### config.mk
export PLATFORM = ihp-sg13g2
export DESIGN_NAME = msdf_otf_converter
export DESIGN_NICKNAME = d
export VERILOG_FILES = /design/src/rtl/msdf_pkg.sv /design/src/rtl/msdf_otf_converter_otf_step.sv /design/src/rtl/msdf_otf_converter.sv
export SDC_FILE = /design/constraint.sdc
export NUM_CORES = 1
export LEC_CHECK = 0
export BUFFER_PORTS_ARGS = -buffer_cell sg13g2_buf_2
export CAP_MARGIN = 20
export CORE_MARGIN = 24
export CORE_UTILIZATION = 30
export CTS_CLUSTER_DIAMETER = 50
export CTS_CLUSTER_SIZE = 7
export DETAILED_ROUTE_END_ITERATION = 12
export PLACE_DENSITY = 0.54
export RECOVER_POWER = 50
export SYNTH_ARGS = -nofsm -noshare
export SYNTH_HDL_FRONTEND = slang
export SYNTH_SLANG_ARGS = --single-unit
export TNS_END_PERCENT = 100
### constraint.sdc
create_clock -name clk -period 1.5 [get_ports clk]
set_clock_uncertainty 0.05 [all_clocks]
set_input_delay 0.3 -clock clk [delete_from_list [all_inputs] [get_ports clk]]
set_output_delay 0.3 -clock clk [all_outputs]
set_load 0.005 [all_outputs]
### src/rtl/msdf_pkg.sv
// Shared signed-digit encodings and converter state encoding for the MSDF datapath.
package msdf_pkg;

    localparam logic [1:0] DIG_POS  = 2'b10;
    localparam logic [1:0] DIG_NEG  = 2'b01;
    localparam logic [1:0] DIG_ZERO = 2'b00;

    typedef enum logic [1:0] {
        IDLE = 2'd0,
        CONV = 2'd1,
        DONE = 2'd2
    } otf_state_e;

endpackage

### src/rtl/msdf_otf_converter_otf_step.sv
// One on-the-fly conversion step: appends a signed digit to the Q / QM pair (QM = Q - 1).
module otf_step
    import msdf_pkg::*;
#(
    parameter int W = 9
) (
    input  logic [W-1:0] q,
    input  logic [W-1:0] qm,
    input  logic [1:0]   digit,
    output logic [W-1:0] q_next,
    output logic [W-1:0] qm_next
);

    always_comb begin
        q_next  = {q[W-2:0], 1'b0};
        qm_next = {qm[W-2:0], 1'b1};
        case (digit)
            DIG_POS: begin
                q_next  = {q[W-2:0], 1'b1};
                qm_next = {q[W-2:0], 1'b0};
            end
            DIG_NEG: begin
                q_next  = {qm[W-2:0], 1'b1};
                qm_next = {qm[W-2:0], 1'b0};
            end
            // 2'b11 is not a legal digit and converts as zero
            default: begin
                q_next  = {q[W-2:0], 1'b0};
                qm_next = {qm[W-2:0], 1'b1};
            end
        endcase
    end

endmodule

### src/rtl/msdf_otf_converter.sv
// Frames N MSD-first signed digits into an (N+1)-bit two's-complement result via on-the-fly conversion.
// Optional sticky illegal-digit flag (digit_err) enabled by MSDF_OTF_DIGIT_CHECK_EN.
module msdf_otf_converter
    import msdf_pkg::*;
#(
    parameter int N = 8
) (
    input  logic         clk,
    input  logic         reset,
`ifdef MSDF_OTF_DIGIT_CHECK_EN
    output logic         digit_err,
`endif
    input  logic         in_valid,
    input  logic         in_first,
    input  logic [1:0]   in_digit,
    output logic         in_ready,
    output logic         out_valid,
    input  logic         out_ready,
    output logic [N:0]   res
);

    localparam int CW = $clog2(N + 1);

    otf_state_e     state_q, state_d;
    logic [N:0]     q_q, q_d;
    logic [N:0]     qm_q, qm_d;
    logic [N:0]     res_q, res_d;
    logic [CW-1:0]  count_q, count_d;
    logic           out_valid_q, out_valid_d;

    logic           accept;
    logic           take;
    logic [N:0]     q_seed, qm_seed;
    logic [N:0]     q_step, qm_step;
    logic [CW-1:0]  cnt_step;

    assign in_ready  = (state_q != DONE) || out_ready;
    assign out_valid = out_valid_q;
    assign res       = res_q;

    // A first digit always starts from the empty-fraction seed, which also covers restart.
    assign q_seed  = in_first ? '0 : q_q;
    assign qm_seed = in_first ? '1 : qm_q;

    otf_step #(.W(N + 1)) u_step (
        .q       (q_seed),
        .qm      (qm_seed),
        .digit   (in_digit),
        .q_next  (q_step),
        .qm_next (qm_step)
    );

    always_comb begin
        accept      = in_valid && in_ready;
        take        = accept && (in_first || (state_q == CONV));
        cnt_step    = in_first ? CW'(1) : count_q + CW'(1);
        state_d     = state_q;
        q_d         = q_q;
        qm_d        = qm_q;
        res_d       = res_q;
        count_d     = count_q;
        out_valid_d = out_valid_q;

        if ((state_q == DONE) && out_ready) begin
            state_d     = IDLE;
            out_valid_d = 1'b0;
        end

        if (take) begin
            q_d  = q_step;
            qm_d = qm_step;
            if (cnt_step == CW'(N)) begin
                state_d     = DONE;
                res_d       = q_step;
                out_valid_d = 1'b1;
                count_d     = '0;
            end else begin
                state_d     = CONV;
                count_d     = cnt_step;
            end
        end
    end

    always_ff @(posedge clk or negedge reset) begin
        if (!reset) begin
            state_q     <= IDLE;
            q_q         <= '0;
            qm_q        <= '1;
            res_q       <= '0;
            count_q     <= '0;
            out_valid_q <= 1'b0;
        end else begin
            state_q     <= state_d;
            q_q         <= q_d;
            qm_q        <= qm_d;
            res_q       <= res_d;
            count_q     <= count_d;
            out_valid_q <= out_valid_d;
        end
    end

`ifdef MSDF_OTF_DIGIT_CHECK_EN
    logic digit_err_q, digit_err_d;

    assign digit_err   = digit_err_q;
    assign digit_err_d = digit_err_q || (accept && (in_digit == 2'b11));

    always_ff @(posedge clk or negedge reset) begin
        if (!reset) begin
            digit_err_q <= 1'b0;
        end else begin
            digit_err_q <= digit_err_d;
        end
    end
`endif

endmodule

==> metrics.txt, run 1 <==
# TYPE chip_impl_metric gauge
chip_impl_info{name="root_buffer",value="sg13g2_buf_4"} 1
chip_impl_metric{name="die_height",unit="um"} 146
chip_impl_info{name="critical_path.startpoint",value="count_q[0]"} 1
chip_impl_metric{name="hold_vio_cnt_final",unit=""} 0
chip_impl_metric{name="numClockSinks",unit=""} 32
chip_impl_metric{name="final_net_count",unit=""} 190
chip_impl_metric{name="fin_hold_ws",unit="ns"} 0.215
chip_impl_metric{name="taps",unit=""} 0
chip_impl_metric{name="report.final.setup_viol",unit=""} 0
chip_impl_metric{name="timing.setup.tns",unit="ns"} 0
chip_impl_metric{name="critical_path_peak_fanout",unit=""} 8
chip_impl_metric{name="cts-root-to-sink-buffers",unit=""} 2
chip_impl_metric{name="layout_worst_path_cycle_share",unit=""} 0.845
chip_impl_metric{name="tritoncts.num_buffers",unit=""} 9
chip_impl_metric{name="clk_latency",unit="ns"} 0.22
chip_impl_info{name="critical_path.startpoint_type",value="flop"} 1
chip_impl_metric{name="grt_antenna_before_repair",unit=""} 0
chip_impl_metric{name="areaGrowthSynthToFinish",unit="%"} 10.1
chip_impl_metric{name="routed-via-count",unit=""} 1126
chip_impl_metric{name="period_minus_ws_final",unit="ns"} 1.27
chip_impl_info{name="grt_setup_unrepaired",value="no"} 1
chip_impl_info{name="timing_worst_setup_path_type",value="flop to flop"} 1
chip_impl_metric{name="placed_wire_length_estimate_after_detailed_placement",unit="mm"} 3.57
chip_impl_metric{name="cp_data_arrival_time",unit="ns"} 1.32
chip_impl_metric{name="post_cts_hold_buffer_count",unit=""} 0
chip_impl_metric{name="maxClockFrequency",unit="MHz"} 789
chip_impl_metric{name="proportion_of_power_drawn_by_the_clock_network",unit=""} 0.149
chip_impl_metric{name="cts.htree.levels",unit=""} 3
chip_impl_metric{name="critPathRequiredTime",unit="ns"} 1.55
chip_impl_info{name="run_status",value="finished clean"} 1
chip_impl_metric{name="fp.dieArea",unit="mm^2"} 0.0212
chip_impl_metric{name="peak_supply_drop",unit="V"} 0.00344
chip_impl_metric{name="multiInputGateArea",unit="mm^2"} 0.00116
chip_impl_metric{name="maximum_number_of_pins_on_one_net_before_global_route_repair",unit=""} 9
chip_impl_info{name="path_cells",value="nand3_1 -> nor4_2 -> and2_1 -> buf_2 -> mux2_1"} 1
chip_impl_info{name="endpoint_kind",value="flop"} 1
chip_impl_metric{name="post-cts-setup-buffer-count",unit=""} 0
chip_impl_metric{name="final-max-slew-violation-count",unit=""} 0
chip_impl_metric{name="fillCellCount",unit=""} 611
chip_impl_info{name="tritoncts",value="built"} 1
chip_impl_metric{name="synth.ff_latch_count",unit=""} 32
chip_impl_metric{name="post_synth_instance_area",unit="mm^2"} 0.00287
chip_impl_info{name="regToRegStartpoint",value="count_q[0]"} 1
chip_impl_metric{name="first_iter_violations",unit=""} 37
chip_impl_metric{name="metal4RoutedLength",unit="um"} 58
chip_impl_metric{name="cell_internal_pwr",unit="W"} 0.00216
chip_impl_metric{name="rows",unit=""} 25
chip_impl_metric{name="path_clk_slew",unit="ns"} 0.04
chip_impl_metric{name="seq_power_share",unit=""} 0.654
chip_impl_metric{name="firstDrtPassIters",unit=""} 4
chip_impl_metric{name="global_route.overflow_total",unit=""} 0
chip_impl_metric{name="static_leakage",unit="nW"} 390
chip_impl_metric{name="critical_path_buf_inv_count",unit=""} 1
chip_impl_metric{name="first_global_vias",unit=""} 1220
chip_impl_metric{name="drive_gt1_frac",unit=""} 0.138
chip_impl_metric{name="drcViolationCount",unit=""} 0
chip_impl_metric{name="detail_route.wirelength.metal2",unit="mm"} 2.44
chip_impl_info{name="timing.critical_path.slowest_stage_cell",value="sg13g2_dfrbpq_1"} 1
chip_impl_metric{name="portBuffers",unit=""} 17
chip_impl_metric{name="postCtsResizedCells",unit=""} 0
chip_impl_metric{name="synth-warning-count",unit=""} 1
chip_impl_metric{name="utilization",unit=""} 0.343
chip_impl_metric{name="drt-vias-per-instance",unit=""} 6.22
chip_impl_metric{name="drv.max_cap_violation_count",unit=""} 0
chip_impl_metric{name="worst-slew-pin-transition",unit="ns"} 0.228
chip_impl_info{name="hold_class",value="flop to flop"} 1
chip_impl_metric{name="core",unit="mm^2"} 0.00921
chip_impl_metric{name="relSlewSlack",unit=""} 0.909
chip_impl_info{name="family_of_cells_with_the_greatest_summed_delay_on_the_critical_path",value="simple AND/OR/NAND/NOR gates"} 1
chip_impl_metric{name="detailroute.wirelength.metal3",unit="mm"} 2.10
chip_impl_metric{name="postSynthCellCount",unit=""} 145
chip_impl_metric{name="power.density_cell_area",unit="mW/mm^2"} 867
chip_impl_metric{name="drv_fanout",unit=""} 0
chip_impl_metric{name="die_w",unit="um"} 146
chip_impl_metric{name="synthesis.nets",unit=""} 152
chip_impl_metric{name="initial_core_util",unit=""} 0.311
chip_impl_info{name="hold_path.startpoint",value="count_q[3]"} 1
chip_impl_metric{name="final_antenna_net_count",unit=""} 0
chip_impl_metric{name="sw_frac_of_total",unit=""} 0.210
chip_impl_metric{name="p_switching",unit="W"} 0.000576
chip_impl_metric{name="top_level_ports",unit=""} 18
chip_impl_metric{name="post_synth_num_cell_types",unit=""} 22
chip_impl_metric{name="ys_seq_area_frac",unit=""} 0.547
chip_impl_metric{name="regToRegSetupSlack",unit="ns"} 0.23
chip_impl_metric{name="delay_of_the_slowest_cell_on_the_worst_path",unit="ns"} 0.24
chip_impl_metric{name="track_usage",unit=""} 0.0323
chip_impl_metric{name="layout.area.seq",unit="mm^2"} 0.00157
chip_impl_metric{name="avg_cell_area_syn",unit="um^2"} 19.8
chip_impl_metric{name="antenna-diode-count",unit=""} 0
chip_impl_metric{name="gpl.final_weighted_congestion",unit=""} 0.472
chip_impl_metric{name="drt-total-wl",unit="mm"} 4.60
chip_impl_metric{name="wl_per_cell",unit="um"} 25.4
chip_impl_metric{name="grt_pass1_wl",unit="mm"} 7.47
chip_impl_metric{name="share_comb_of_total_power",unit=""} 0.197
==> layer usage <==
metal | up-vias | part of all wire | global-route usage
Metal4 | 0 | 0.013 | 0
Metal3 | 14 | 0.46 | 0.0514
Metal5 | - | 0 | 0
Metal1 | 600 | - | -
Metal2 | 512 | 0.53 | 0.0809
==> cell usage in the layout, fill, tap and decap left out <==
cell type / instances
sg13g2_dfrbpq_1: 32
sg13g2_buf_1: 20
sg13g2_a22oi_1: 8
sg13g2_mux2_1: 26
sg13g2_nor2b_1: 1
sg13g2_inv_1: 5
sg13g2_nor4_1: 1
sg13g2_nor4_2: 1
sg13g2_buf_4: 9
sg13g2_nor3_1: 1
sg13g2_nand3_1: 3
sg13g2_and4_1: 1
sg13g2_nor2_2: 1
sg13g2_and2_1: 1
sg13g2_o21ai_1: 5
sg13g2_nand2b_1: 22
sg13g2_a21oi_1: 13
sg13g2_nand2_1: 5
sg13g2_buf_2: 14
sg13g2_nor2_1: 12
==> worst register-to-register path, delay by kind of cell (launching register included) <==
family | cells | stage delay (ns)
simple gates | 3 | 0.50
flops | 1 | 0.24
mux | 1 | 0.19
buf+inv | 1 | 0.16
==> final timing paths <==
kind / endpoint / cells past startpoint
worst max-delay path: res[5] / 5
worst min-delay path: count_q[3] / 2
worst max register to register: res[5] / 5
worst min register to register: count_q[3] / 2
max in group asynchronous: qm_q[0] / 2
min in group asynchronous: q_q[2] / 1
==> power by group through the flow <==
stage / clock (W) / combinational [W] / sequential [W]
floorplan: 0 / 0.000409 / 0.00176
global placement: 0 / 0.000555 / 0.00181
detailed placement: 0 / 0.000561 / 0.00181
CTS: 0.000421 / 0.000564 / 0.00180
global route: 0.000459 / 0.000618 / 0.00183
finish: 0.000408 / 0.000539 / 0.00179
==> stage by stage <==
stage               std cells  power [W]  area, um^2  worst slack, ns
global placement          172    0.00236        3030            0.130
floorplan                 145    0.00217        2870            0.370
finish                    181    0.00274        3160            0.233
global route              181    0.00290        3160            0.114
CTS                       181    0.00278        3160            0.228
detailed placement        172    0.00237        3030            0.107
==> registers in the layout (all words and copies together), names as in the netlist <==
register   count
qm_q           8
out_valid      1
q_q            8
state_q        2
count_q        4
res            9
==> final cells by class <==
class,count,area share
multi-input cells,101,0.367
repair buffers,34,0.0863
flip-flops and latches,32,0.497
inverters,5,0.00863
clock buffers,9,0.0414
==> cells by family after synthesis <==
kind of cell    count (synthesis)  synth area share
buf+inv                        12            0.0494
compound gates                 26            0.0872
simple gates                   49             0.152
flops                          32             0.547
mux                            26             0.165
==> Yosys cell counts <==
cell type        instances  area [um^2]
sg13g2_buf_16            1         45.4
sg13g2_mux2_1           26          472
sg13g2_a22oi_1           8         86.8
sg13g2_nor2_1           12         87.1
sg13g2_nor2_2            1         10.9
sg13g2_buf_4             1         14.5
sg13g2_and2_1            1         9.07
sg13g2_nand2b_1         22          200
sg13g2_inv_1             5         27.2
sg13g2_nor2b_1           1         9.07
sg13g2_a21oi_1          13          118
sg13g2_and4_1            1         14.5
sg13g2_nor3_1            1         9.07
sg13g2_nor4_1            1         10.9
sg13g2_buf_2             1         9.07
sg13g2_nor4_2            1         21.8
sg13g2_buf_1             3         21.8
sg13g2_o21ai_1           5         45.4
sg13g2_nand2_1           5         36.3
sg13g2_nand3_1           3         27.2
sg13g2_dfrbpq_1         32         1570
sg13g2_buf_8             1         23.6
Note: power is estimated with default switching activity, not from simulation.
==> run 2, diff against run 1 <==
clock period = 1.2 ns   (was 1.5 ns; I/O delays follow)
==> run 2 against run 1 <==
Compared with the run above:
- register-to-register slack worse by 0.11 ns
- final cell count grew 5.0%
- die area did not move
- combinational power is 45% higher
- critical endpoint is now in_ready
==> metrics.txt, run 2 (same netlist as run 1, synthesis figures left out) <==
# TYPE chip_impl_metric gauge
chip_impl_metric{name="track_usage",unit=""} 0.0348
chip_impl_info{name="run_status",value="finished clean"} 1
chip_impl_metric{name="peak_supply_drop",unit="V"} 0.00448
chip_impl_metric{name="first_global_vias",unit=""} 1275
chip_impl_metric{name="layout_setup_ws",unit="ns"} 0.0813
chip_impl_metric{name="cell_internal_pwr",unit="W"} 0.00277
chip_impl_metric{name="tritoncts.num_buffers",unit=""} 9
chip_impl_metric{name="place_inst",unit=""} 181
chip_impl_metric{name="die_w",unit="um"} 146
chip_impl_metric{name="drt-total-wl",unit="mm"} 4.92
chip_impl_metric{name="p_total",unit="W"} 0.00351
chip_impl_metric{name="placed_wire_length_estimate_after_detailed_placement",unit="mm"} 3.68
chip_impl_metric{name="maxClockFrequency",unit="MHz"} 894
chip_impl_info{name="critical_path.startpoint_type",value="flop"} 1
chip_impl_metric{name="seq_power_share",unit=""} 0.630
chip_impl_metric{name="clk_latency",unit="ns"} 0.22
chip_impl_metric{name="relSlewSlack",unit=""} 0.916
chip_impl_metric{name="dp_worst_setup_slack",unit="ns"} 0.0630
chip_impl_info{name="root_buffer",value="sg13g2_buf_4"} 1
chip_impl_info{name="layout.cells.most_common",value="sg13g2_dfrbpq_1"} 1
chip_impl_metric{name="cts.htree.levels",unit=""} 3
chip_impl_metric{name="utilization",unit=""} 0.359
chip_impl_info{name="grt_setup_unrepaired",value="no"} 1
chip_impl_info{name="timing_worst_setup_path_type",value="flop to output port"} 1
chip_impl_metric{name="critical_path_peak_fanout",unit=""} 5
chip_impl_metric{name="static_leakage",unit="nW"} 386
chip_impl_metric{name="largest_register_ffs",unit=""} 9
chip_impl_info{name="tritoncts",value="built"} 1
chip_impl_metric{name="power.density_cell_area",unit="mW/mm^2"} 1060
chip_impl_metric{name="grt_antenna_before_repair",unit=""} 0
chip_impl_metric{name="p_switching",unit="W"} 0.000745
chip_impl_metric{name="initial_core_util",unit=""} 0.311
chip_impl_metric{name="hold_vio_cnt_final",unit=""} 0
chip_impl_metric{name="period_minus_ws_final",unit="ns"} 1.12
chip_impl_metric{name="final-max-slew-violation-count",unit=""} 0
chip_impl_metric{name="drcViolationCount",unit=""} 0
chip_impl_metric{name="share_comb_of_total_power",unit=""} 0.222
chip_impl_metric{name="drt-vias-per-instance",unit=""} 6.28
chip_impl_metric{name="routed-via-count",unit=""} 1193
chip_impl_metric{name="taps",unit=""} 0
chip_impl_metric{name="path_clk_slew",unit="ns"} 0.04
chip_impl_metric{name="die_height",unit="um"} 146
chip_impl_metric{name="sw_frac_of_total",unit=""} 0.212
chip_impl_metric{name="drv.max_cap_violation_count",unit=""} 0
chip_impl_info{name="endpoint_kind",value="output port"} 1
chip_impl_metric{name="post-cts-setup-buffer-count",unit=""} 0
chip_impl_metric{name="fp.dieArea",unit="mm^2"} 0.0212
chip_impl_metric{name="worst-slew-pin-transition",unit="ns"} 0.210
chip_impl_metric{name="global_route.overflow_total",unit=""} 0
chip_impl_metric{name="report.final.setup_viol",unit=""} 0
chip_impl_metric{name="final_net_count",unit=""} 199
chip_impl_metric{name="portBuffers",unit=""} 17
chip_impl_metric{name="antenna-diode-count",unit=""} 0
chip_impl_metric{name="firstDrtPassIters",unit=""} 4
chip_impl_metric{name="maximum_number_of_pins_on_one_net_before_global_route_repair",unit=""} 9
chip_impl_metric{name="areaGrowthSynthToFinish",unit="%"} 15.3
chip_impl_metric{name="cts-root-to-sink-buffers",unit=""} 2
chip_impl_metric{name="drv_fanout",unit=""} 0
chip_impl_metric{name="drive_gt1_frac",unit=""} 0.168
chip_impl_metric{name="proportion_of_power_drawn_by_the_clock_network",unit=""} 0.148
chip_impl_metric{name="numClockSinks",unit=""} 32
chip_impl_metric{name="first_iter_violations",unit=""} 100
chip_impl_metric{name="post_cts_hold_buffer_count",unit=""} 0
chip_impl_metric{name="final-instance-count-excl-fill",unit=""} 190
chip_impl_metric{name="gpl.final_weighted_congestion",unit=""} 0.476
chip_impl_metric{name="final_antenna_net_count",unit=""} 0
chip_impl_metric{name="grt_pass1_wl",unit="mm"} 8.08
chip_impl_metric{name="critPathRequiredTime",unit="ns"} 0.91
chip_impl_metric{name="core",unit="mm^2"} 0.00921
chip_impl_info{name="hold_class",value="primary input to flop"} 1
chip_impl_metric{name="cp_data_arrival_time",unit="ns"} 0.83
chip_impl_metric{name="wl_per_cell",unit="um"} 25.9
chip_impl_metric{name="layout_worst_path_cycle_share",unit=""} 0.932
chip_impl_metric{name="rows",unit=""} 25
chip_impl_info{name="mostFrequentLayoutCells",value="sg13g2_dfrbpq_1 (31), sg13g2_mux2_1 (26), sg13g2_buf_1 (23)"} 1
chip_impl_metric{name="top_level_ports",unit=""} 18
chip_impl_metric{name="timing.setup.tns",unit="ns"} 0
==> run 2: cell types whose count changed in the layout (fill, tap and decap cells not counted) <==
| cell | previous run | this run |
|---|---|---|
| sg13g2_dfrbpq_2 | 0 | 1 |
| sg13g2_buf_1 | 20 | 23 |
| sg13g2_buf_8 | 0 | 5 |
| sg13g2_dfrbpq_1 | 32 | 31 |
| sg13g2_buf_2 | 14 | 15 |
==> run 2: power by group through the flow <==
stage / logic [W] / clock network (W) / registers, W
4_1_cts: 0.000800 / 0.000532 / 0.00222
5_1_grt: 0.000876 / 0.000578 / 0.00226
2_1_floorplan: 0.000511 / 0 / 0.00220
3_5_place_dp: 0.000799 / 0 / 0.00223
3_3_place_gp: 0.000786 / 0 / 0.00223
6_report: 0.000780 / 0.000518 / 0.00221
==> run 2: area by class of cell <==
type	instances	area [um^2]
multi-input cells	101	1160
inverters	5	27.2
flip-flops and latches	32	1570
clock buffers	9	131
repair buffers	43	421
fillers	593	5900
==> run 2: final timing paths <==
path / start / to / slack [ns] / cells after the start
hold / removal: in_first / count_q[2] / 0.19 / 2
hold reg to reg: count_q[3] / count_q[3] / 0.22 / 2
max in group asynchronous: reset / q_q[7] / 0.52 / 2
min in group asynchronous: reset / qm_q[3] / 0.30 / 1
setup / recovery: state_q[1] / in_ready / 0.08 / 4
setup reg to reg: count_q[1] / res[7] / 0.12 / 5
==> run 2: metrics by stage <==
step / hold slack [ns] / instance area [um^2]
finish: 0.190 / 3310
global route: 0.186 / 3310
CTS: 0.183 / 3310
detailed placement: 0.208 / 3180
global placement: 0.212 / 3180
floorplan: 0.194 / 2870
==> run 2: worst max-delay path, stage by stage (launching register included) <==
cell and delay [ns]:
sg13g2_dfrbpq_2 0.22, sg13g2_nand2b_1 0.10, sg13g2_buf_1 0.10, sg13g2_nand2b_1 0.10, sg13g2_buf_2 0.10
==> run 2: metal layers <==
layer,track usage,routed length [um]
Metal4,0,89
Metal2,0.0926,2740
Metal3,0.0513,2080
Metal5,0,0
==> run 2: repair_timing <==
item                       4_1_cts  5_1_grt
hold endpoints to repair         0        0
setup endpoints to repair        0        1
resized for setup                0        1
==> run 3, diff against run 2 <==
CELL_PAD_IN_SITES_DETAIL_PLACEMENT = 1   (was unset)
CELL_PAD_IN_SITES_GLOBAL_PLACEMENT = 1   (was unset)
PLACE_DENSITY = 0.61   (was 0.54)
clock period = 1.1 ns   (was 1.2 ns; I/O delays follow)
==> run 3 against run 2 <==
Compared with the run above:
- via count increased by 2.2%
- critical path depth increased by 1
- clock power increased by 11%
- sequential power increased by 9%
- worst hold slack improved by 0.017 ns
- final cell count increased by 3.7%
- total power increased by 11%
- worst setup slack got worse by 0.045 ns
- first-iteration DRC count decreased by 42%
- core utilization increased by 0.37 points
- combinational power increased by 17%
- critical path type is now flop to flop
- critical endpoint is now res[6]
- largest power group unchanged
==> metrics.txt, run 3 (same netlist as run 1, synthesis figures left out) <==
# TYPE chip_impl_metric gauge
chip_impl_info{name="run_status",value="finished clean"} 1
chip_impl_metric{name="drt-total-wl",unit="mm"} 5.41
chip_impl_metric{name="hold_depth",unit=""} 3
chip_impl_info{name="timing_worst_setup_path_type",value="flop to flop"} 1
chip_impl_metric{name="drv_fanout",unit=""} 0
chip_impl_info{name="root_buffer",value="sg13g2_buf_4"} 1
chip_impl_metric{name="cp_data_arrival_time",unit="ns"} 1.12
chip_impl_metric{name="track_usage",unit=""} 0.0379
chip_impl_metric{name="gpl.final_weighted_congestion",unit=""} 0.474
chip_impl_metric{name="taps",unit=""} 0
chip_impl_metric{name="routed-via-count",unit=""} 1219
chip_impl_info{name="mostFrequentLayoutCells",value="sg13g2_dfrbpq_1 (31), sg13g2_mux2_1 (26), sg13g2_buf_1 (25)"} 1
chip_impl_metric{name="areaGrowthSynthToFinish",unit="%"} 16.5
chip_impl_metric{name="static_leakage",unit="nW"} 365
chip_impl_info{name="timing.rr.end",value="res[6]"} 1
chip_impl_metric{name="final_antenna_net_count",unit=""} 0
chip_impl_metric{name="numClockSinks",unit=""} 32
chip_impl_metric{name="critPathRequiredTime",unit="ns"} 1.15
chip_impl_info{name="regToRegStartpoint",value="count_q[1]"} 1
chip_impl_metric{name="drv.max_cap_violation_count",unit=""} 0
chip_impl_metric{name="global_route.overflow_total",unit=""} 0
chip_impl_metric{name="critical_path_peak_fanout",unit=""} 4
chip_impl_metric{name="first_global_vias",unit=""} 1379
chip_impl_metric{name="drt-vias-per-instance",unit=""} 6.19
chip_impl_metric{name="fp.dieArea",unit="mm^2"} 0.0212
chip_impl_info{name="grt_setup_unrepaired",value="yes"} 1
chip_impl_info{name="cp-endpoint",value="res[6]"} 1
chip_impl_metric{name="drcViolationCount",unit=""} 0
chip_impl_info{name="hold_class",value="primary input to flop"} 1
chip_impl_metric{name="initial_core_util",unit=""} 0.311
chip_impl_metric{name="worst-slew-pin-transition",unit="ns"} 0.268
chip_impl_metric{name="die_height",unit="um"} 146
chip_impl_metric{name="layout_worst_path_cycle_share",unit=""} 0.967
chip_impl_metric{name="cts-root-to-sink-buffers",unit=""} 2
chip_impl_metric{name="first_iter_violations",unit=""} 58
chip_impl_metric{name="wl_per_cell",unit="um"} 27.4
chip_impl_metric{name="maximum_number_of_pins_on_one_net_before_global_route_repair",unit=""} 9
chip_impl_metric{name="clk_latency",unit="ns"} 0.22
chip_impl_info{name="critical_path.startpoint_type",value="flop"} 1
chip_impl_metric{name="dpl-instance-area",unit="mm^2"} 0.00320
chip_impl_metric{name="power.density_cell_area",unit="mW/mm^2"} 1170
chip_impl_metric{name="finalInstanceArea",unit="mm^2"} 0.00334
chip_impl_metric{name="maxClockFrequency",unit="MHz"} 940
chip_impl_metric{name="largest_register_ffs",unit=""} 9
chip_impl_metric{name="utilization",unit=""} 0.363
chip_impl_metric{name="final_net_count",unit=""} 206
chip_impl_metric{name="portBuffers",unit=""} 17
chip_impl_metric{name="top_level_ports",unit=""} 18
chip_impl_metric{name="final-max-slew-violation-count",unit=""} 0
chip_impl_metric{name="antenna-diode-count",unit=""} 0
chip_impl_metric{name="multiInputGateArea",unit="mm^2"} 0.00116
chip_impl_metric{name="report.final.setup_viol",unit=""} 0
chip_impl_info{name="tritoncts",value="built"} 1
chip_impl_metric{name="dp_worst_setup_slack",unit="ns"} -0.0738
chip_impl_metric{name="path_clk_slew",unit="ns"} 0.04
chip_impl_metric{name="core",unit="mm^2"} 0.00921
chip_impl_metric{name="cts.htree.levels",unit=""} 3
chip_impl_metric{name="peak_supply_drop",unit="V"} 0.00546
chip_impl_metric{name="layout.area.seq",unit="mm^2"} 0.00157
chip_impl_metric{name="hold_vio_cnt_final",unit=""} 0
chip_impl_metric{name="layout_setup_ws",unit="ns"} 0.0358
chip_impl_metric{name="die_w",unit="um"} 146
chip_impl_info{name="hold_path.startpoint",value="in_first"} 1
chip_impl_metric{name="regToRegSetupSlack",unit="ns"} 0.04
chip_impl_metric{name="placed_wire_length_estimate_after_detailed_placement",unit="mm"} 4.28
chip_impl_metric{name="firstDrtPassIters",unit=""} 4
chip_impl_info{name="layout.cells.most_common",value="sg13g2_dfrbpq_1"} 1
chip_impl_info{name="endpoint_kind",value="flop"} 1
chip_impl_metric{name="rows",unit=""} 25
chip_impl_metric{name="tritoncts.num_buffers",unit=""} 9
chip_impl_metric{name="period_minus_ws_final",unit="ns"} 1.06
chip_impl_metric{name="fillCellCount",unit=""} 655
chip_impl_metric{name="depth_of_the_worst_register_to_register_path",unit=""} 5
chip_impl_metric{name="grt_antenna_before_repair",unit=""} 0
chip_impl_metric{name="drive_gt1_frac",unit=""} 0.198
chip_impl_metric{name="relSlewSlack",unit=""} 0.893
chip_impl_info{name="critical_path.startpoint",value="count_q[1]"} 1
chip_impl_metric{name="grt_pass1_wl",unit="mm"} 8.95
run 3: worst max-delay path: stages, from the launching register on:
cell and delay [ns]:
sg13g2_dfrbpq_1 0.18, sg13g2_nand3_1 0.12, sg13g2_nor4_2 0.17, sg13g2_and2_2 0.15
sg13g2_buf_2 0.11, sg13g2_mux2_1 0.17
run 3: cell type report:
cell class,count,share of cell area
Multi-Input combinational cell,101,0.347
Timing Repair Buffer,50,0.135
Clock buffer,9,0.0391
Sequential cell,32,0.470
Inverter,5,0.00869
run 3: where the power goes:
part           switching (W)  total (W)  internal (W)
Combinational       0.000400   0.000909      0.000509
Sequential          0.000186    0.00241       0.00222
Clock               0.000274   0.000573      0.000299
Total               0.000860    0.00389       0.00303
run 3: worst min-delay path by stage:
stage / endpoint / slack [ns]
2_1_floorplan: count_q[3] / 0.19
3_3_place_gp: count_q[3] / 0.20
3_5_place_dp: count_q[3] / 0.22
4_1_cts: qm_q[4] / 0.18
5_1_grt: count_q[1] / 0.20
6_report: count_q[1] / 0.21
run 3: stage by stage:
step | instances | hold WS, ns | TNS (ns) | total power, W
2_1_floorplan | 145 | 0.194 | 0 | 0.00295
3_3_place_gp | 186 | 0.205 | -0.348 | 0.00331
3_5_place_dp | 186 | 0.216 | -0.996 | 0.00335
4_1_cts | 195 | 0.176 | 0 | 0.00393
5_1_grt | 197 | 0.201 | -0.708 | 0.00412
6_report | 197 | 0.206 | 0 | 0.00389
run 3: metal layers:
layer   track usage  routed length (um)  vias up
Metal5            0                   0        -
Metal4            0                  20        0
Metal3       0.0552                2290        6
Metal2        0.102                3090      574
Metal1            -                   -      639
run 3: timing repair:
action	CTS	global route
pin swaps	0	2
resized for setup	1	2
setup buffers	0	2
setup endpoints to repair	2	27
hold buffers	0	0
